The PDK used here is IHP SG13G2 with a modified .lib file: the timing, capacitance and power values were changed, while the .lef, .gds and wire RC files are unchanged. All results below are for the modified .lib, and differ from what the original PDK gives.

<file path="config.mk">
export PLATFORM = ihp-sg13g2
export DESIGN_NAME = id_scoreboard
export DESIGN_NICKNAME = d
export VERILOG_FILES = /design/src/rtl/id_scoreboard.sv
export SDC_FILE = /design/constraint.sdc
export NUM_CORES = 1
export LEC_CHECK = 0
export BUFFER_PORTS_ARGS = -buffer_cell sg13g2_buf_2
export CAP_MARGIN = 20
export CORE_UTILIZATION = 50
export DETAILED_ROUTE_END_ITERATION = 10
export GPL_ROUTABILITY_DRIVEN = 0
export HOLD_SLACK_MARGIN = 0.05
export LIB_FILES = /design/modified/sg13g2_stdcell_typ_1p20V_25C.lib
export PLACE_DENSITY = 0.75
export SLEW_MARGIN = 20
export SYNTH_ARGS = -nofsm -noshare
export SYNTH_HDL_FRONTEND = slang
export SYNTH_SLANG_ARGS = --single-unit
</file>
<file path="constraint.sdc">
create_clock -name Clk -period 2.9 [get_ports Clk]
set_input_delay 0.29 -clock Clk [delete_from_list [all_inputs] [get_ports Clk]]
set_output_delay 0.29 -clock Clk [all_outputs]
set_load 0.03 [all_outputs]
</file>
<file path="src/rtl/id_scoreboard.sv">
// Register scoreboard for the ID stage: tracks in-flight register writes per
// architectural register and raises a combinational issue stall on RAW hazards or counter saturation.
module id_scoreboard #(
  parameter int unsigned REG_NUM = 32,
  parameter int unsigned ADDR_W  = 5,
  parameter int unsigned NUM_SRC = 2,
  parameter int unsigned CNT_W   = 2,
  parameter int unsigned PERF_W  = 16
) (
  input  logic                      Clk,
  input  logic                      Reset,
  input  logic                      issue_valid,
  input  logic                      issue_RegWrite,
  input  logic [ADDR_W-1:0]         issue_WriteRegister,
  input  logic [NUM_SRC*ADDR_W-1:0] issue_src,
  input  logic [NUM_SRC-1:0]        issue_src_used,
  input  logic                      retire_valid,
  input  logic [ADDR_W-1:0]         retire_WriteRegister,
  output logic                      ID_stall,
  output logic [REG_NUM-1:0]        pending,
  output logic [PERF_W-1:0]         stall_count,
  output logic                      sb_error
);

  localparam logic [CNT_W-1:0]  CNT_MAX  = '1;
  localparam logic [CNT_W-1:0]  CNT_ONE  = CNT_W'(1);
  localparam logic [PERF_W-1:0] PERF_MAX = '1;

  logic [CNT_W-1:0] cnt      [REG_NUM];
  logic [CNT_W-1:0] cnt_next [REG_NUM];
  logic             raw_hazard;
  logic             waw_hazard;
  logic             issue_accept;
  logic             retire_err;

  // Register 0 and addresses beyond REG_NUM are never tracked.
  function automatic logic addr_tracked(input logic [ADDR_W-1:0] a);
    logic hit;
    hit = 1'b0;
    for (int unsigned r = 1; r < REG_NUM; r++) begin
      if (a == ADDR_W'(r)) hit = 1'b1;
    end
    return hit;
  endfunction

  function automatic logic [CNT_W-1:0] cnt_of(input logic [ADDR_W-1:0] a);
    logic [CNT_W-1:0] c;
    c = '0;
    for (int unsigned r = 1; r < REG_NUM; r++) begin
      if (a == ADDR_W'(r)) c = cnt[r];
    end
    return c;
  endfunction

  // A source whose last outstanding write is retiring this cycle is bypassed from WB.
  function automatic logic src_hazard(input logic [ADDR_W-1:0] a);
    logic [CNT_W-1:0] c;
    c = cnt_of(a);
    return (c != '0) &&
           !((c == CNT_ONE) && retire_valid && (retire_WriteRegister == a));
  endfunction

  always_comb begin
    raw_hazard = 1'b0;
    for (int unsigned k = 0; k < NUM_SRC; k++) begin
      if (issue_src_used[k] && src_hazard(issue_src[k*ADDR_W +: ADDR_W])) raw_hazard = 1'b1;
    end
    waw_hazard = issue_RegWrite &&
                 (cnt_of(issue_WriteRegister) == CNT_MAX) &&
                 !(retire_valid && (retire_WriteRegister == issue_WriteRegister));
    ID_stall     = issue_valid && (raw_hazard || waw_hazard);
    issue_accept = issue_valid && !ID_stall && issue_RegWrite &&
                   addr_tracked(issue_WriteRegister);
    retire_err   = retire_valid && addr_tracked(retire_WriteRegister) &&
                   (cnt_of(retire_WriteRegister) == '0);
  end

  // Per-register counter update; a same-cycle issue and retire cancel out.
  always_comb begin
    for (int unsigned r = 0; r < REG_NUM; r++) begin
      logic inc;
      logic dec;
      cnt_next[r] = cnt[r];
      inc = issue_accept && (issue_WriteRegister == ADDR_W'(r));
      dec = retire_valid && (retire_WriteRegister == ADDR_W'(r));
      if (r == 0) begin
        cnt_next[r] = '0;
      end else if (inc && !dec) begin
        cnt_next[r] = cnt[r] + CNT_ONE;
      end else if (dec && !inc && (cnt[r] != '0)) begin
        cnt_next[r] = cnt[r] - CNT_ONE;
      end
    end
  end

  always_ff @(posedge Clk) begin
    if (Reset) begin
      for (int unsigned r = 0; r < REG_NUM; r++) cnt[r] <= '0;
      pending     <= '0;
      stall_count <= '0;
      sb_error    <= 1'b0;
    end else begin
      for (int unsigned r = 0; r < REG_NUM; r++) begin
        cnt[r]     <= cnt_next[r];
        pending[r] <= (r != 0) && (cnt_next[r] != '0);
      end
      if (ID_stall && (stall_count != PERF_MAX)) stall_count <= stall_count + PERF_W'(1);
      if (retire_err) sb_error <= 1'b1;
    end
  end

endmodule

</file>
<file path="ihp-sg13g2_excerpts/config.mk">
# Some lines of ihp-sg13g2/config.mk
# The design's config.mk overrides what is set with ?=.
export DONT_USE_CELLS += \
sg13g2_lgcp_1 \
sg13g2_sighold \
sg13g2_slgcp_1 \
sg13g2_dfrbp_2
export IO_PLACER_V ?= Metal2
export IO_PLACER_H ?= Metal3
export CORE_MARGIN ?= 17.5
export PLACE_DENSITY ?= 0.65
export MIN_ROUTING_LAYER    ?= Metal2
export MAX_ROUTING_LAYER    ?= Metal5
</file>
<file path="ihp-sg13g2_excerpts/tech.lef">
# Some lines of ihp-sg13g2/lef/sg13g2_tech.lef
LAYER Metal1
  TYPE ROUTING ;
  DIRECTION HORIZONTAL ;
  PITCH 0.42 ;
  WIDTH 0.16 ;
END Metal1
LAYER Metal2
  TYPE ROUTING ;
  DIRECTION VERTICAL ;
  PITCH 0.48 ;
  WIDTH 0.20 ;
END Metal2
LAYER Metal3
  TYPE ROUTING ;
  DIRECTION HORIZONTAL ;
  PITCH 0.42 ;
  WIDTH 0.20 ;
END Metal3
LAYER Metal4
  TYPE ROUTING ;
  DIRECTION VERTICAL ;
  PITCH 0.48 ;
  WIDTH 0.20 ;
END Metal4
LAYER Metal5
  TYPE ROUTING ;
  DIRECTION HORIZONTAL ;
  PITCH 0.42 ;
  WIDTH 0.20 ;
END Metal5
# Some lines of ihp-sg13g2/lef/sg13g2_stdcell.lef
SITE CoreSite
  CLASS CORE ;
  SIZE 0.48 BY 3.78 ;
END CoreSite
</file>
<file path="ihp-sg13g2_excerpts/setRC.tcl">
# Some lines of ihp-sg13g2/setRC.tcl
# Resistance in kohm and capacitance in pF, per um of wire. Final timing uses extracted values instead.
set_layer_rc -layer Metal2 -resistance 2.53519E-03 -capacitance 1.69121E-04
set_layer_rc -layer Metal3 -resistance 1.54329E-03 -capacitance 1.82832E-04
set_layer_rc -layer Metal4 -resistance 6.31424E-04 -capacitance 1.66454E-04
set_layer_rc -layer Metal5 -resistance 6.84051E-04 -capacitance 8.57431E-05
set_wire_rc -signal -resistance 2.07259E-03 -capacitance 1.73072E-04
set_wire_rc -clock -resistance 2.48603E-03 -capacitance 1.44812E-04
</file>
<file path="ihp-sg13g2_excerpts/modified/cells.lib">
/* modified .lib: these are not the original PDK's values */
/* An excerpt, not the whole library; the values are the modified ones that the flow read. It holds,
   for a selection of cell families, the type with the most instances after synthesis of run 1. It
   also covers part of the worst setup path after synthesis of run 1. Delay tables are given for
   some arcs of that path, cut to the rows and columns near its slews and loads. Of an arc's
   conditions, only those that set its delay on the path are kept. Further tables are examples, with
   their first few index points only. Other cells, attributes and tables are omitted. */
/* /design/modified/sg13g2_stdcell_typ_1p20V_25C.lib (modified) */
library (sg13g2_stdcell_typ_1p20V_25C) {
  delay_model : table_lookup;
  capacitive_load_unit (1,pf);
  leakage_power_unit : "1pW";
  time_unit : "1ns";
  voltage_unit : "1V";
  input_threshold_pct_fall : 50;
  input_threshold_pct_rise : 50;
  nom_voltage : 1.2;
  output_threshold_pct_fall : 50;
  output_threshold_pct_rise : 50;
  slew_lower_threshold_pct_fall : 20;
  slew_lower_threshold_pct_rise : 20;
  slew_upper_threshold_pct_fall : 80;
  slew_upper_threshold_pct_rise : 80;
  power_lut_template (POWER_7x7ds1) {
    variable_1 : input_transition_time;
    variable_2 : total_output_net_capacitance;
  }
  lu_table_template (TIMING_DELAY_7x7ds1) {
    variable_1 : input_net_transition;
    variable_2 : total_output_net_capacitance;
  }
  power_lut_template (passive_POWER_7x1ds1) {
    variable_1 : input_transition_time;
  }
  cell (sg13g2_a21oi_1) {
    area : 9.072;
    cell_leakage_power : 131.649;
    pin (Y) {
      direction : "output";
      function : "!((A1*A2)+B1)";
    }
    pin (A1) {
      direction : "input";
      capacitance : 0.00289336;
    }
    pin (A2) {
      direction : "input";
      capacitance : 0.00292751;
    }
    pin (B1) {
      direction : "input";
      capacitance : 0.00276316;
    }
  }
  cell (sg13g2_a221oi_1) {
    area : 14.5152;
    pin (Y) {
      direction : "output";
      function : "!((A1*A2)+(B1*B2)+C1)";
      timing () {
        related_pin : "B1";
        timing_sense : negative_unate;
        timing_type : combinational;
        when : "(A1 * !A2 * B2 * !C1)";
        cell_fall (TIMING_DELAY_7x7ds1) {
          index_1 ("0.0186, 0.0966, 0.174, 0.3294");
          index_2 ("0.001, 0.0234, 0.039");
          values ( \
            "0.0479836, 0.14757, 0.215226", \
            "0.081097, 0.19201, 0.260131", \
            "0.102175, 0.231231, 0.302877", \
            "0.131535, 0.293712, 0.376656" \
          );
        }
      }
    }
    pin (A1) {
      direction : "input";
      capacitance : 0.00284789;
    }
    pin (A2) {
      direction : "input";
      capacitance : 0.00288237;
    }
    pin (B1) {
      direction : "input";
      capacitance : 0.00280755;
    }
    pin (B2) {
      direction : "input";
      capacitance : 0.00289977;
    }
    pin (C1) {
      direction : "input";
      capacitance : 0.00274166;
    }
  }
  cell (sg13g2_and2_1) {
    area : 9.072;
    cell_leakage_power : 162.38;
    pin (X) {
      direction : "output";
      function : "(A*B)";
    }
    pin (A) {
      direction : "input";
      capacitance : 0.00259341;
    }
    pin (B) {
      direction : "input";
      capacitance : 0.00258684;
    }
  }
  cell (sg13g2_and4_1) {
    area : 14.5152;
    pin (X) {
      direction : "output";
      function : "(A*B*C*D)";
      timing () {
        related_pin : "D";
        timing_sense : positive_unate;
        timing_type : combinational;
        cell_fall (TIMING_DELAY_7x7ds1) {
          index_1 ("0.0186, 0.0966");
          index_2 ("0.001, 0.0234");
          values ( \
            "0.0928809, 0.166382", \
            "0.141976, 0.216083" \
          );
        }
      }
    }
    pin (A) {
      direction : "input";
      capacitance : 0.00241717;
    }
    pin (B) {
      direction : "input";
      capacitance : 0.00254571;
    }
    pin (C) {
      direction : "input";
      capacitance : 0.00254101;
    }
    pin (D) {
      direction : "input";
      capacitance : 0.00254913;
    }
  }
  cell (sg13g2_buf_1) {
    area : 7.2576;
    cell_leakage_power : 102.595;
    pin (X) {
      direction : "output";
      function : "A";
    }
    pin (A) {
      direction : "input";
      capacitance : 0.00282924;
    }
  }
  cell (sg13g2_buf_16) {
    area : 45.36;
    pin (X) {
      direction : "output";
      function : "A";
      timing () {
        related_pin : "A";
        timing_sense : positive_unate;
        timing_type : combinational;
        cell_rise (TIMING_DELAY_7x7ds1) {
          index_1 ("0.0186, 0.0966, 0.174");
          index_2 ("0.001, 0.3744, 0.624");
          values ( \
            "0.095708, 0.222201, 0.297545", \
            "0.160073, 0.288607, 0.363792", \
            "0.201824, 0.333806, 0.408658" \
          );
        }
      }
    }
    pin (A) {
      direction : "input";
      capacitance : 0.0213124;
    }
  }
  cell (sg13g2_dfrbpq_1) {
    area : 48.9888;
    cell_leakage_power : 903.613;
    pin (Q) {
      direction : "output";
      function : "IQ";
      timing () {
        related_pin : "CLK";
        timing_sense : non_unate;
        timing_type : rising_edge;
        cell_rise (TIMING_DELAY_7x7ds1) {
          index_1 ("0.0186, 0.0966, 0.174");
          index_2 ("0.001, 0.0234");
          values ( \
            "0.206332, 0.292454", \
            "0.255926, 0.342807", \
            "0.289809, 0.37653" \
          );
        }
      }
    }
    pin (CLK) {
      direction : "input";
      capacitance : 0.00276968;
      internal_power () {
        rise_power (passive_POWER_7x1ds1) {
          index_1 ("0.0186, 0.0966, 0.174");
          values ( \
            "0.0167911, 0.016204, 0.0162441" \
          );
        }
      }
    }
    pin (D) {
      direction : "input";
      capacitance : 0.00141962;
    }
    pin (RESET_B) {
      direction : "input";
      capacitance : 0.00508666;
    }
    ff (IQ,IQN) {
      clear : "RESET_B'";
      clocked_on : "CLK";
      next_state : "D";
    }
  }
  cell (sg13g2_inv_1) {
    area : 5.4432;
    cell_leakage_power : 112.146;
    pin (Y) {
      direction : "output";
      function : "!(A)";
      timing () {
        related_pin : "A";
        timing_sense : negative_unate;
        timing_type : combinational;
        cell_rise (TIMING_DELAY_7x7ds1) {
          index_1 ("0.0186, 0.0966");
          index_2 ("0.001, 0.0234, 0.039");
          values ( \
            "0.0366052, 0.151116, 0.228084", \
            "0.0709035, 0.226735, 0.306769" \
          );
        }
      }
    }
    pin (A) {
      direction : "input";
      capacitance : 0.00392841;
    }
  }
  cell (sg13g2_mux2_1) {
    area : 18.144;
    cell_leakage_power : 251.266;
    pin (X) {
      direction : "output";
      function : "(!S*A0)+(S*A1)";
      timing () {
        related_pin : "S";
        timing_sense : negative_unate;
        timing_type : combinational;
        when : "(A0 * !A1)";
        cell_fall (TIMING_DELAY_7x7ds1) {
          index_1 ("0.0186, 0.0966");
          index_2 ("0.001, 0.0234");
          values ( \
            "0.212069, 0.313167", \
            "0.263148, 0.364135" \
          );
        }
      }
    }
    pin (A0) {
      direction : "input";
      capacitance : 0.00291958;
    }
    pin (A1) {
      direction : "input";
      capacitance : 0.00302884;
    }
    pin (S) {
      direction : "input";
      capacitance : 0.00530283;
    }
  }
  cell (sg13g2_nand2_1) {
    area : 7.2576;
    cell_leakage_power : 81.2456;
    pin (Y) {
      direction : "output";
      function : "!(A*B)";
      internal_power () {
        related_pin : "B";
        rise_power (POWER_7x7ds1) {
          index_1 ("0.0186, 0.0966");
          index_2 ("0.001, 0.0234");
          values ( \
            "0.00326086, 0.00350749", \
            "0.00300584, 0.00327993" \
          );
        }
      }
    }
    pin (A) {
      direction : "input";
      capacitance : 0.0034054;
    }
    pin (B) {
      direction : "input";
      capacitance : 0.00351418;
    }
  }
  cell (sg13g2_nand4_1) {
    area : 10.8864;
    pin (Y) {
      direction : "output";
      function : "!(A*B*C*D)";
      timing () {
        related_pin : "C";
        timing_sense : negative_unate;
        timing_type : combinational;
        cell_fall (TIMING_DELAY_7x7ds1) {
          index_1 ("0.0966, 0.174, 0.3294");
          index_2 ("0.001, 0.0234");
          values ( \
            "0.181373, 0.496686", \
            "0.21238, 0.541784", \
            "0.25818, 0.622784" \
          );
        }
      }
    }
    pin (A) {
      direction : "input";
      capacitance : 0.00338782;
    }
    pin (B) {
      direction : "input";
      capacitance : 0.0035522;
    }
    pin (C) {
      direction : "input";
      capacitance : 0.0035743;
    }
    pin (D) {
      direction : "input";
      capacitance : 0.00353922;
    }
  }
  cell (sg13g2_nor2_1) {
    area : 7.2576;
    cell_leakage_power : 67.9973;
    pin (Y) {
      direction : "output";
      function : "!(A+B)";
    }
    pin (A) {
      direction : "input";
      capacitance : 0.00386166;
    }
    pin (B) {
      direction : "input";
      capacitance : 0.00370721;
    }
  }
  cell (sg13g2_nor4_2) {
    area : 21.7728;
    pin (Y) {
      direction : "output";
      function : "!(A+B+C+D)";
      timing () {
        related_pin : "C";
        timing_sense : negative_unate;
        timing_type : combinational;
        cell_rise (TIMING_DELAY_7x7ds1) {
          index_1 ("0.0186, 0.0966, 0.174");
          index_2 ("0.001, 0.0468, 0.078");
          values ( \
            "0.117107, 0.469128, 0.705213", \
            "0.147411, 0.502565, 0.739365", \
            "0.167782, 0.533654, 0.77076" \
          );
        }
      }
    }
    pin (A) {
      direction : "input";
      capacitance : 0.00731378;
    }
    pin (B) {
      direction : "input";
      capacitance : 0.00726079;
    }
    pin (C) {
      direction : "input";
      capacitance : 0.00720352;
    }
    pin (D) {
      direction : "input";
      capacitance : 0.00702814;
    }
  }
  cell (sg13g2_o21ai_1) {
    area : 9.072;
    cell_leakage_power : 177.296;
    pin (Y) {
      direction : "output";
      function : "!((A1+A2)*B1)";
      timing () {
        related_pin : "B1";
        timing_sense : negative_unate;
        timing_type : combinational;
        when : "(!A1 * A2)";
        cell_fall (TIMING_DELAY_7x7ds1) {
          index_1 ("0.0966, 0.174, 0.3294");
          index_2 ("0.001, 0.0234");
          values ( \
            "0.0903209, 0.290233", \
            "0.109747, 0.349638", \
            "0.134602, 0.441243" \
          );
        }
      }
      internal_power () {
        related_pin : "B1";
        rise_power (POWER_7x7ds1) {
          index_1 ("0.0186, 0.0966, 0.174");
          index_2 ("0.001, 0.0234");
          values ( \
            "0.00208863, 0.002722", \
            "0.00189948, 0.00243091", \
            "0.00208235, 0.00225251" \
          );
        }
      }
    }
    pin (A1) {
      direction : "input";
      capacitance : 0.003911;
    }
    pin (A2) {
      direction : "input";
      capacitance : 0.0038751;
    }
    pin (B1) {
      direction : "input";
      capacitance : 0.00372317;
    }
  }
  cell (sg13g2_or2_1) {
    area : 9.072;
    cell_leakage_power : 94.2139;
    pin (X) {
      direction : "output";
      function : "(A+B)";
      timing () {
        related_pin : "A";
        timing_sense : positive_unate;
        timing_type : combinational;
        cell_rise (TIMING_DELAY_7x7ds1) {
          index_1 ("0.0186, 0.0966");
          index_2 ("0.001, 0.0234");
          values ( \
            "0.0806044, 0.174948", \
            "0.133748, 0.22884" \
          );
        }
      }
    }
    pin (A) {
      direction : "input";
      capacitance : 0.00345625;
    }
    pin (B) {
      direction : "input";
      capacitance : 0.00321597;
    }
  }
  cell (sg13g2_tiehi) {
    area : 7.2576;
    cell_leakage_power : 63.292;
    pin (L_HI) {
      direction : "output";
      function : "1";
    }
  }
  cell (sg13g2_xnor2_1) {
    area : 14.5152;
    cell_leakage_power : 311.627;
    pin (Y) {
      direction : "output";
      function : "!(A^B)";
      timing () {
        related_pin : "B";
        timing_sense : positive_unate;
        timing_type : combinational;
        when : "A";
        cell_rise (TIMING_DELAY_7x7ds1) {
          index_1 ("0.3294, 0.6408");
          index_2 ("0.001, 0.0234");
          values ( \
            "0.244451, 0.359924", \
            "0.312061, 0.438321" \
          );
        }
      }
    }
    pin (A) {
      direction : "input";
      capacitance : 0.00612775;
    }
    pin (B) {
      direction : "input";
      capacitance : 0.00554626;
    }
  }
}
</file>
(results with the modified .lib)
The excerpt's cells in the synthesized netlist of run 1

Instances and area:

| cell type                     | count | area (sq um) |
|---|---|---|
| nand2_1                       | 137   | 994.3 |
| nor2_1                        | 131   | 950.7 |
| o21ai_1                       | 112   | 1016.1 |
| dfrbpq_1                      | 110   | 5388.8 |
| a21oi_1                       | 89    | 807.4 |
| inv_1                         | 69    | 375.6 |
| buf_1                         | 65    | 471.7 |
| mux2_1                        | 52    | 943.5 |
| a221oi_1                      | 50    | 725.8 |
| nand4_1                       | 46    | 500.8 |
| and2_1                        | 37    | 335.7 |
| xnor2_1                       | 32    | 464.5 |
| or2_1                         | 20    | 181.4 |
| nor4_2                        | 16    | 348.4 |
| and4_1                        | 14    | 203.2 |
| buf_16                        | 1     | 45.4 |
| tiehi                         | 1     | 7.3 |
| types not in the excerpt (23) | 423   | 4754.3 |
| total                         | 1405  | 18514.7 |

Worst setup path after synthesis of run 1, arc by arc

Ideal clock, no wire load.

Path type: input port to flip-flop
Input arrival: 0.2900 ns

Arc by arc:

| cell type | pins  | edge in and out | slew at the input (ns) | fanout | load (pF) | arc delay (ns) |
|---|---|---|---|---|---|---|
| buf_8     | A->X  | rise->rise      | 0.0000                 | 5      | 0.0410    | 0.1068 |
| buf_16    | A->X  | rise->rise      | 0.0563                 | 10     | 0.0429    | 0.1411 |
| mux2_1    | S->X  | rise->fall      | 0.0450                 | 1      | 0.0025    | 0.2361 |
| and4_1    | D->X  | fall->fall      | 0.0588                 | 1      | 0.0027    | 0.1237 |
| a221oi_1  | C1->Y | fall->rise      | 0.0295                 | 1      | 0.0037    | 0.0893 |
| nand4_1   | C->Y  | rise->fall      | 0.1306                 | 1      | 0.0037    | 0.2331 |
| o21ai_1   | A2->Y | fall->rise      | 0.1545                 | 1      | 0.0038    | 0.2207 |
| o21ai_1   | B1->Y | rise->fall      | 0.1667                 | 1      | 0.0044    | 0.1441 |
| buf_4     | A->X  | fall->fall      | 0.1116                 | 6      | 0.0310    | 0.2153 |
| buf_4     | A->X  | fall->fall      | 0.0702                 | 10     | 0.0717    | 0.2337 |
| nor4_2    | C->Y  | fall->rise      | 0.1172                 | 7      | 0.0266    | 0.3526 |
| xnor2_1   | B->Y  | rise->rise      | 0.3655                 | 1      | 0.0028    | 0.2617 |
| a221oi_1  | B1->Y | rise->fall      | 0.1736                 | 1      | 0.0014    | 0.1046 |

Data arrival time: 2.7527 ns
Data required time: 2.7156 ns
Path slack: -0.0371 ns

(results with the modified .lib)
==> results of run 1 <==
[metal layers]
layer | share of wire | wire length, um
Metal2 | 0.43 | 25900
Metal3 | 0.42 | 25100
Metal4 | 0.14 | 8280
Metal5 | 0.015 | 928
[synthesized netlist by cell type, drive strengths merged (11+ instances only)]
cell type / n / area, um2
and4: 14 / 203
nand3b: 38 / 483
dfrbpq: 110 / 5390
nor3: 51 / 470
nor2b: 68 / 624
nand2b: 19 / 183
a22oi: 34 / 369
a21oi: 89 / 807
nor2: 132 / 962
buf: 138 / 1530
or2: 20 / 181
xnor2: 32 / 464
nand4: 46 / 501
or3: 11 / 140
nand2: 138 / 1010
mux2: 52 / 943
inv: 70 / 386
nand3: 54 / 490
nor4: 57 / 795
o21ai: 112 / 1020
and2: 37 / 336
or4: 11 / 160
a221oi: 50 / 726
[final cells by class]
| cell class | count | area (um2) | share of cell area |
|---|---|---|---|
| Clock buffer | 19 | 764 | 0.0309 |
| Tie cell | 111 | 806 | 0.0326 |
| Sequential cell | 110 | 5400 | 0.218 |
| Timing Repair Buffer | 527 | 5630 | 0.228 |
| Inverter | 70 | 390 | 0.0158 |
| Multi-Input combinational cell | 1085 | 11700 | 0.475 |
[what timing repair did]
item	4_1_cts	5_1_grt
setup buffers	84	23
pin swaps	28	85
setup endpoints to repair	110	110
resized for setup	49	104
[worst max-delay path, cell delays in order (launching register included)]
cell	delay, ns
dfrbpq_2	0.31
mux2_1	0.22
mux2_1	0.20
a221oi_1	0.17
nand4_1	0.26
o21ai_1	0.25
o21ai_1	0.38
buf_4	0.29
nor3_2	0.23
buf_8	0.26
buf_16	0.14
nor2_2	0.05
buf_8	0.20
[registers in the layout, summed over array words and instances (netlist names)]
register,count
cnt,62
pending,31
stall_count,16
sb_error,1
[cells by family after synthesis]
family | count (synthesis) | share of synthesized area
compound gates | 290 | 0.161
xor+xnor | 36 | 0.0282
buf+inv | 208 | 0.103
flops | 110 | 0.291
mux | 55 | 0.0571
other cells | 2 | 0.000784
simple gates | 704 | 0.358
[path summary, 6_finish.rpt]
kind              startpoint  cells past startpoint  slack [ns]          to
setup / recovery  cnt[0][17]                     12       -0.99    ID_stall
hold / removal         Reset                      4        0.25   cnt[0][2]
setup reg to reg  cnt[0][17]                     15       -0.85  cnt[0][36]
hold reg to reg     sb_error                      2        0.40    sb_error
[through the flow]
stage                     setup TNS (ns)  total power (W)  setup slack, ns
final                             -73.30          0.00568           -0.987
after detailed placement         -101.75          0.00372            -1.11
after global routing              -88.87          0.00578            -1.17
after floorplan                  -0.0173          0.00352          -0.0159
after CTS                         -58.14          0.00558           -0.936
after global placement            -93.01          0.00372           -0.984
[where the power goes]
part	internal, W	switching, W
clock	0.00137	0.000515
sequential	0.00310	0.00000430
combinational	0.000371	0.000320
total	0.00484	0.000839
==> key figures, run 1 <==
Placed design
  • Port Buffers: 75
  • Total placed cells including tap cells: 1870
  • Hpwl dp: 46700 um
  • Placed instance area: 22400 um2

STA
  • Fmax: 257 MHz
  • Final slew viol count: 0
  • Slew Limit Headroom: 0.789
  • Max-fanout violation count: 1
  • Fin crit share: 1.34
  • Minimum clock period: 3.89 ns
  • Final worst setup slack: -0.987 ns
  • Clk_skew: 0.0106 ns
  • Unrepaired setup endpoints after global routing: yes
  • Fin Hold WS: 0.253 ns
  • Setup violations, final: 110
  • Fin. Hold Viols: 0
  • Worst-margin pin slew: 0.530 ns

Detailed routing
  • Initial DRC count: 1365
  • Wire per inst: 31.3 um
  • Vias post-DR: 13.2k
  • Via density: 6.85
  • First-pass DRT Iterations: 5
  • Post-route ant nets: 0
  • WL final: 60200 um
  • Remaining DRCs: 0

Cells and area
  • FILL cells: 1798
  • Final core occ: 0.681
  • Most frequent cells in the layout: buf_1, buf_2, nand2_1, nor2_1, o21ai_1
  • Post-route cell area: 24700 um2
  • Commonest non-fill, non-tap cell in the layout: buf_1
  • Layout net count: 1949
  • Layout area overhead: 33.6%
  • Share of layout cells above drive strength 1: 0.180
  • Finished Layout Cells: 1922
  • ANT cells: 0

Critical path
  • WS Path Type: reg -> out
  • CP arrival: 3.60 ns
  • CP required: 2.61 ns
  • Critical Path End Type: primary output
  • Crit path max fanout: 2
  • CP Launch Type: register

Die
  • Initial Utilization: 0.510
  • Tap cells: 0
  • DIE AREA: 51700 um2
  • Die height: 227 um
  • Die X: 227 um
  • Core ar.: 36300 um2
  • Cell Rows: 50
  • IO Pins: 77

Yosys
  • Synth Cell Area: 18500 um2
  • Dominant synthesized flop cell: dfrbpq_1
  • Sequential element share of the synthesized area: 0.291
  • Syn avg cell area: 13.2 um2
  • Number of synthesized register bits: 110
  • Yosys cell types: 40
  • Gate count of the mapped netlist: 1405
  • YS warnings: 1

Clocking
  • H-tree depth: 4
  • Longest Clk Path Bufs: 2
  • CTS Sinks: 110
  • Clk slew on worst S/H paths: 0.06 ns
  • Clk root buf: buf_8
  • CTS tree: done
  • Num CTS Buffers: 17
  • Post-CTS Hold Fix Bufs: 0
  • Worst-Skew Late Latency: 0.64 ns

GRT
  • Grt peak-use layer: Metal2
  • Metal4 usage in global routing: 0.0244
  • Pin count of the biggest net entering global routing: 17
  • Overflow after GRT: 0
  • Vias in the first global route: 11.8k
  • Total track usage: 0.146
  • Metal3 Use GR: 0.224
  • First-pass GRT wire length: 85600 um
  • Antenna violations before repair: 0
  • Metal2 GRT Util: 0.343

Run status
  • Status: complete, but fails checks
  • Failing checks: max-fanout violations, negative setup slack

Power
  • Worst IR Drop VDD: 9.34 mV
  • Power Dens Cells: 230 nW/um2
  • Leak: 983 nW

Run
  • Max-cap viol count: 0

Min path
  • HP Class: in -> reg
Note: power is estimated with default switching activity, not from simulation.
==> run 2, diff against run 1 <==
- CORE_UTILIZATION: 50 -> 45
- PLACE_DENSITY: 0.75 -> 0.69
(results with the modified .lib)
==> run 2 against run 1 <==
The flow still finishes with violations (max-fanout violations, negative setup slack). Final area is 3.1% lower. Largest power group unchanged. Die area increased by 9.4%. Worst setup slack lost 0.17 ns. Wire length down 4.1%.
==> key figures, run 2 (synthesized netlist as in run 1, its figures left out) <==
Cells and area
  • Layout area overhead: 29.4%
  • Largest regs: cnt x62, pending x31, stall_count x16
  • Share of layout cells above drive strength 1: 0.140 (-0.0396)
  • Layout net count: 1943 (-0.31%)
  • Commonest non-fill, non-tap cell in the layout: buf_1
  • Max reg flops: 62 (unchanged)
  • Sequential cell area: 5390 um2 (-0.10%)
  • Finished Layout Cells: 1916 (-0.31%)
  • Final core occ: 0.590 (-0.0911)
  • FILL cells: 2258 (+26%)
  • Most flops, register: cnt
  • Area of the multi-input gates: 11500 um2 (-2.0%)
  • ANT cells: 0 (unchanged)
  • Most frequent cells in the layout: buf_1, nand2_1, buf_2, nor2_1, o21ai_1
  • Post-route cell area: 24000 um2 (-3.1%)

Detailed routing
  • Metal3 WL: 25200 um (+0.44%)
  • Initial DRC count: 1293 (-5.3%)
  • Remaining DRCs: 0 (unchanged)
  • First-pass DRT Iterations: 5 (unchanged)
  • WL final: 57800 um (-4.1%)
  • Highest routed layer: Metal5
  • Vias post-DR: 12.7k (-3.4%)
  • DRT Metal2 WL: 24700 um (-4.8%)
  • DR WL Metal4: 7220 um (-13%)
  • Post-route ant nets: 0 (unchanged)
  • Wire per inst: 30.2 um (-3.8%)
  • Via density: 6.64 (-3.1%)

Die
  • Die height: 238 um (+4.6%)
  • Tap cells: 0 (unchanged)
  • Core ar.: 40600 um2 (+12%)
  • IO Pins: 77 (unchanged)
  • DIE AREA: 56600 um2 (+9.4%)
  • Die X: 238 um (+4.6%)
  • Initial Utilization: 0.456 (-0.0540)
  • Cell Rows: 53 (+6.0%)

Critical path
  • CP required: 2.61 ns (about the same)
  • Critical Path End Type: primary output
  • Crit path max fanout: 4 (+2)
  • WS Path Type: reg -> out
  • CP Launch Type: register
  • CP arrival: 3.77 ns (+0.17 ns)

STA
  • Slew Limit Headroom: 0.787 (-0.00198)
  • Clk_skew: 0.0348 ns (+0.0242 ns)
  • Final worst setup slack: -1.16 ns (-0.173 ns)
  • Minimum clock period: 4.06 ns (+0.173 ns)
  • Max-fanout violation count: 1 (unchanged)
  • Fin. Hold Viols: 0 (unchanged)
  • Final slew viol count: 0 (unchanged)
  • Setup violations, final: 110 (unchanged)
  • Fin crit share: 1.40 (+0.0596)
  • Fmax: 246 MHz (-4.3%)
  • Fin Hold WS: 0.217 ns (-0.0361 ns)
  • Worst-margin pin slew: 0.535 ns (+0.00496 ns)
  • Unrepaired setup endpoints after global routing: yes

Clocking
  • Clk slew on worst S/H paths: 0.07 ns (about the same)
  • Num CTS Buffers: 17 (unchanged)
  • CTS tree: done
  • CTS Sinks: 110 (unchanged)
  • H-tree depth: 4 (unchanged)
  • Worst-Skew Late Latency: 0.65 ns (about the same)
  • Longest Clk Path Bufs: 2 (unchanged)
  • Clk root buf: buf_8

Power
  • Power Dens Cells: 234 nW/um2 (+1.9%)
  • Leak: 1290 nW (+31%)
  • Worst IR Drop VDD: 7.78 mV (-17%)
  • Power, Total: 0.00561 W (-1.3%)

GRT
  • Pin count of the biggest net entering global routing: 17 (unchanged)
  • Vias in the first global route: 11.8k (-0.26%)
  • First-pass GRT wire length: 84800 um (-0.87%)
  • Overflow after GRT: 0 (unchanged)
  • Total track usage: 0.130 (-0.0154)
  • Antenna violations before repair: 0 (unchanged)

Run
  • Max-cap viol count: 0 (unchanged)

Placed design
  • Placed instance area: 22300 um2 (-0.13%)
  • Hpwl dp: 46700 um (about the same)
  • Total placed cells including tap cells: 1874 (+0.21%)
  • Port Buffers: 75 (unchanged)

Min path
  • HP Class: in -> reg

Run status
  • Status: complete, but fails checks
  • Failing checks: max-fanout violations, negative setup slack
[run 2: changes by cell type in the layout (fill, tap and decap cells not counted), moves of 11 or more]
cell / delta
buf_1: +29
a21oi_1: +20
a21oi_2: -20
buf_2: -16
buf_8: -11
[run 2: repair_timing]
action / 4_1_cts / 5_1_grt
hold buffers: 0 / 0
setup buffers: 6 / 19
pin swaps: 11 / 43
resized for setup: 38 / 42
setup endpoints to repair: 110 / 110
[run 2: final timing paths]
check | startpoint | endpoint | slack, ns | cells past startpoint
setup / recovery | cnt[0][17] | ID_stall | -1.16 | 12
hold / removal | Reset | cnt[0][37] | 0.22 | 4
setup reg to reg | cnt[0][17] | cnt[0][44] | -1.08 | 13
hold reg to reg | sb_error | sb_error | 0.39 | 2
[run 2: worst max-delay path, cell delays in order (launching register included)]
cell,delay [ns]
dfrbpq_2,0.33
mux2_1,0.22
mux2_1,0.20
a221oi_1,0.20
nand4_1,0.36
o21ai_1,0.29
o21ai_1,0.35
buf_8,0.28
nor3_2,0.23
buf_8,0.26
buf_16,0.14
nor2_2,0.05
buf_8,0.19
[run 2: power breakdown]
part / switching [W] / internal, W / total, W
clock network: 0.000506 / 0.00138 / 0.00188
logic: 0.000304 / 0.000317 / 0.000621
registers: 0.00000452 / 0.00310 / 0.00310
[run 2: cell type report]
type / count / share of cell area
Inverter: 70 / 0.0161
Clock buffer: 19 / 0.0319
Sequential cell: 110 / 0.225
Tie cell: 111 / 0.0336
Multi-Input combinational cell: 1085 / 0.480
Timing Repair Buffer: 521 / 0.213
[run 2: routing by layer]
layer / vias up / global-route usage
Metal2: 5740 / 0.306
Metal1: 5989 / -
Metal5: - / 0.00308
Metal3: 938 / 0.205
Metal4: 64 / 0.0184
[run 2: per-stage QoR]
stage	worst slack (ns)	setup TNS, ns
after floorplan	-0.0159	-0.0173
after global placement	-0.774	-69.14
after detailed placement	-1.40	-108.50
after CTS	-1.05	-77.37
after global routing	-1.32	-104.38
final	-1.16	-89.13
==> run 3, diff against run 2 <==
--- a/config.mk
+++ b/config.mk
@@ -14,4 +14,5 @@
 export LIB_FILES = /design/modified/sg13g2_stdcell_typ_1p20V_25C.lib
 export PLACE_DENSITY = 0.69
+export SKIP_LAST_GASP = 1
 export SLEW_MARGIN = 20
 export SYNTH_ARGS = -nofsm -noshare
==> constraint.sdc (replaced) <==
create_clock -name Clk -period 2.9 [get_ports Clk]
set_input_delay 0.58 -clock Clk [delete_from_list [all_inputs] [get_ports Clk]]
set_output_delay 0.58 -clock Clk [all_outputs]
set_load 0.03 [all_outputs]
(results with the modified .lib)
==> run 3 against run 2 <==
The run still ends with max-fanout violations, negative setup slack unresolved. Wire length is 2.0% higher. Clock power hardly changed. Worst setup slack gained 0.16 ns. Via count increased by 1.3%. Die area is the same. Sequential power is essentially flat. Register-to-register slack gained 0.33 ns. Critical endpoint unchanged. Maximum frequency is 4.2% higher. Cell count rose by 1.7%. Hold slack improved by 0.18 ns.
==> key figures, run 3 (synthesized netlist as in run 1, its figures left out) <==
Clocking
  • H-tree depth: 4 (unchanged)
  • CTS tree: done
  • Longest Clk Path Bufs: 2 (unchanged)
  • Clk slew on worst S/H paths: 0.07 ns (about the same)
  • Worst-Skew Late Latency: 0.66 ns (about the same)
  • CTS Sinks: 110 (unchanged)
  • Num CTS Buffers: 17 (unchanged)
  • Clk root buf: buf_8
  • Post-CTS Hold Fix Bufs: 0 (unchanged)

Detailed routing
  • Initial DRC count: 1231 (-4.8%)
  • Post-route ant nets: 0 (unchanged)
  • WL final: 58900 um (+2.0%)
  • Wire per inst: 30.3 um (+0.33%)
  • First-pass DRT Iterations: 7 (+2)
  • Vias post-DR: 12.9k (+1.3%)
  • Via density: 6.62 (-0.40%)
  • Remaining DRCs: 0 (unchanged)

Critical path
  • CP required: 2.32 ns (-0.29 ns)
  • Delay-heaviest family, CP: simple AND/OR/NAND/NOR gates
  • CP peak stage delay: 0.37 ns (about the same)
  • CP Launch Type: register
  • WS Path Type: reg -> out
  • Critical Path End Type: primary output
  • Buf/Inv on CP: 2 (-2)
  • CP arrival: 3.32 ns (-0.45 ns)
  • Crit path max fanout: 3 (-1)
  • Critical path cell sequence: mux2_1 > nand3_1 > and4_1 > nand4_1 > o21ai_1 > o21ai_1 > nor3_2 > buf_8 > nor2_2 > buf_8
  • Critical-path top delay cell: dfrbpq_1

Cells and area
  • ANT cells: 0 (unchanged)
  • Layout net count: 1975 (+1.6%)
  • Most frequent cells in the layout: buf_1, buf_2, nand2_1, nor2_1, o21ai_1
  • Layout area overhead: 33.0%
  • Post-route cell area: 24600 um2 (+2.8%)
  • Largest regs: cnt x62, pending x31, stall_count x16
  • Final core occ: 0.607 (+0.0163)
  • Most flops, register: cnt
  • Commonest non-fill, non-tap cell in the layout: buf_1
  • Share of layout cells above drive strength 1: 0.165 (+0.0249)
  • Max reg flops: 62 (unchanged)

Die
  • Core ar.: 40600 um2 (unchanged)
  • Initial Utilization: 0.456 (unchanged)
  • IO Pins: 77 (unchanged)
  • DIE AREA: 56600 um2 (unchanged)
  • Tap cells: 0 (unchanged)
  • Cell Rows: 53 (unchanged)
  • Die height: 238 um (unchanged)
  • Die X: 238 um (unchanged)

STA
  • Max-fanout violation count: 1 (unchanged)
  • Minimum clock period: 3.90 ns (-0.164 ns)
  • Fmax: 257 MHz (+4.2%)
  • Unrepaired setup endpoints after global routing: yes
  • Clk_skew: 0.0431 ns (+0.00828 ns)
  • Setup violations, final: 110 (unchanged)
  • Setup tns final: -62.37 ns (+26.76 ns)
  • Final worst setup slack: -0.995 ns (+0.164 ns)
  • Final slew viol count: 0 (unchanged)
  • Fin. Hold Viols: 0 (unchanged)
  • Slew Limit Headroom: 0.794 (+0.00762)
  • Fin Hold WS: 0.400 ns (+0.184 ns)
  • Worst-margin pin slew: 0.516 ns (-0.0191 ns)
  • Fin crit share: 1.34 (-0.0567)

GRT
  • Total track usage: 0.134 (+0.00377)
  • Metal3 Use GR: 0.218 (+0.0127)
  • Metal2 GRT Util: 0.311 (+0.00449)
  • Antenna violations before repair: 0 (unchanged)
  • First-pass GRT wire length: 86500 um (+2.0%)
  • Grt peak-use layer: Metal2
  • Metal4 usage in global routing: 0.0179 (-0.000533)
  • Overflow after GRT: 0 (unchanged)
  • Pin count of the biggest net entering global routing: 17 (unchanged)
  • Vias in the first global route: 11.9k (+1.1%)

Power
  • Power, Total: 0.00565 W (+0.83%)
  • Leak: 1250 nW (-3.3%)
  • Worst IR Drop VDD: 7.34 mV (-5.7%)
  • Power Dens Cells: 230 nW/um2 (-1.9%)

Min path
  • HP Class: reg -> reg

Run status
  • Failing checks: max-fanout violations, negative setup slack
  • Status: complete, but fails checks

Run
  • Max-cap viol count: 0 (unchanged)

Placed design
  • Port Buffers: 75 (unchanged)
  • Hpwl dp: 47700 um (+2.2%)
  • Placed instance area: 23000 um2 (+2.8%)
[run 3: layout make-up]
class                      count  area [um2]
fill                        2244       16000
timing repair buffer         553        5620
multi-input combinational   1085       11600
clock buffer                  19         764
tie                          111         806
inverter                      70         388
sequential                   110        5400
[run 3: final timing paths]
path	start	to	slack, ns	depth (start not counted)
setup / recovery	cnt[0][41]	ID_stall	-1.0	10
hold / removal	sb_error	sb_error	0.40	2
setup reg to reg	cnt[0][41]	cnt[0][27]	-0.75	14
hold reg to reg	sb_error	sb_error	0.40	2
[run 3: metal layers]
layer	routed length [um]	up-vias
Metal5	583	-
Metal4	6770	88
Metal3	26300	968
Metal2	25300	5787
Metal1	-	6049
[run 3: timing repair]
action,in CTS,in global routing
pin swaps,59,7
endpoints found under the setup margin,110,110
resized for setup,79,18
setup buffers,12,4
[run 3: per-stage QoR]
stage               worst slack, ns  std cells
global placement              -1.22       1913
floorplan                    -0.440       1514
detailed placement            -1.54       1915
finish                       -0.995       1948
global route                  -1.21       1948
CTS                           -1.02       1945
[run 3: worst min-delay path, stage by stage, from the launching register on]
cell,delay [ns]
dfrbpq_1,0.26
a21oi_1,0.06
nor2_1,0.05
[run 3: where the power goes]
part           internal, W  switching, W  total (W)
clock network      0.00138      0.000520    0.00190
logic             0.000348      0.000308   0.000656
registers          0.00310    0.00000468    0.00310
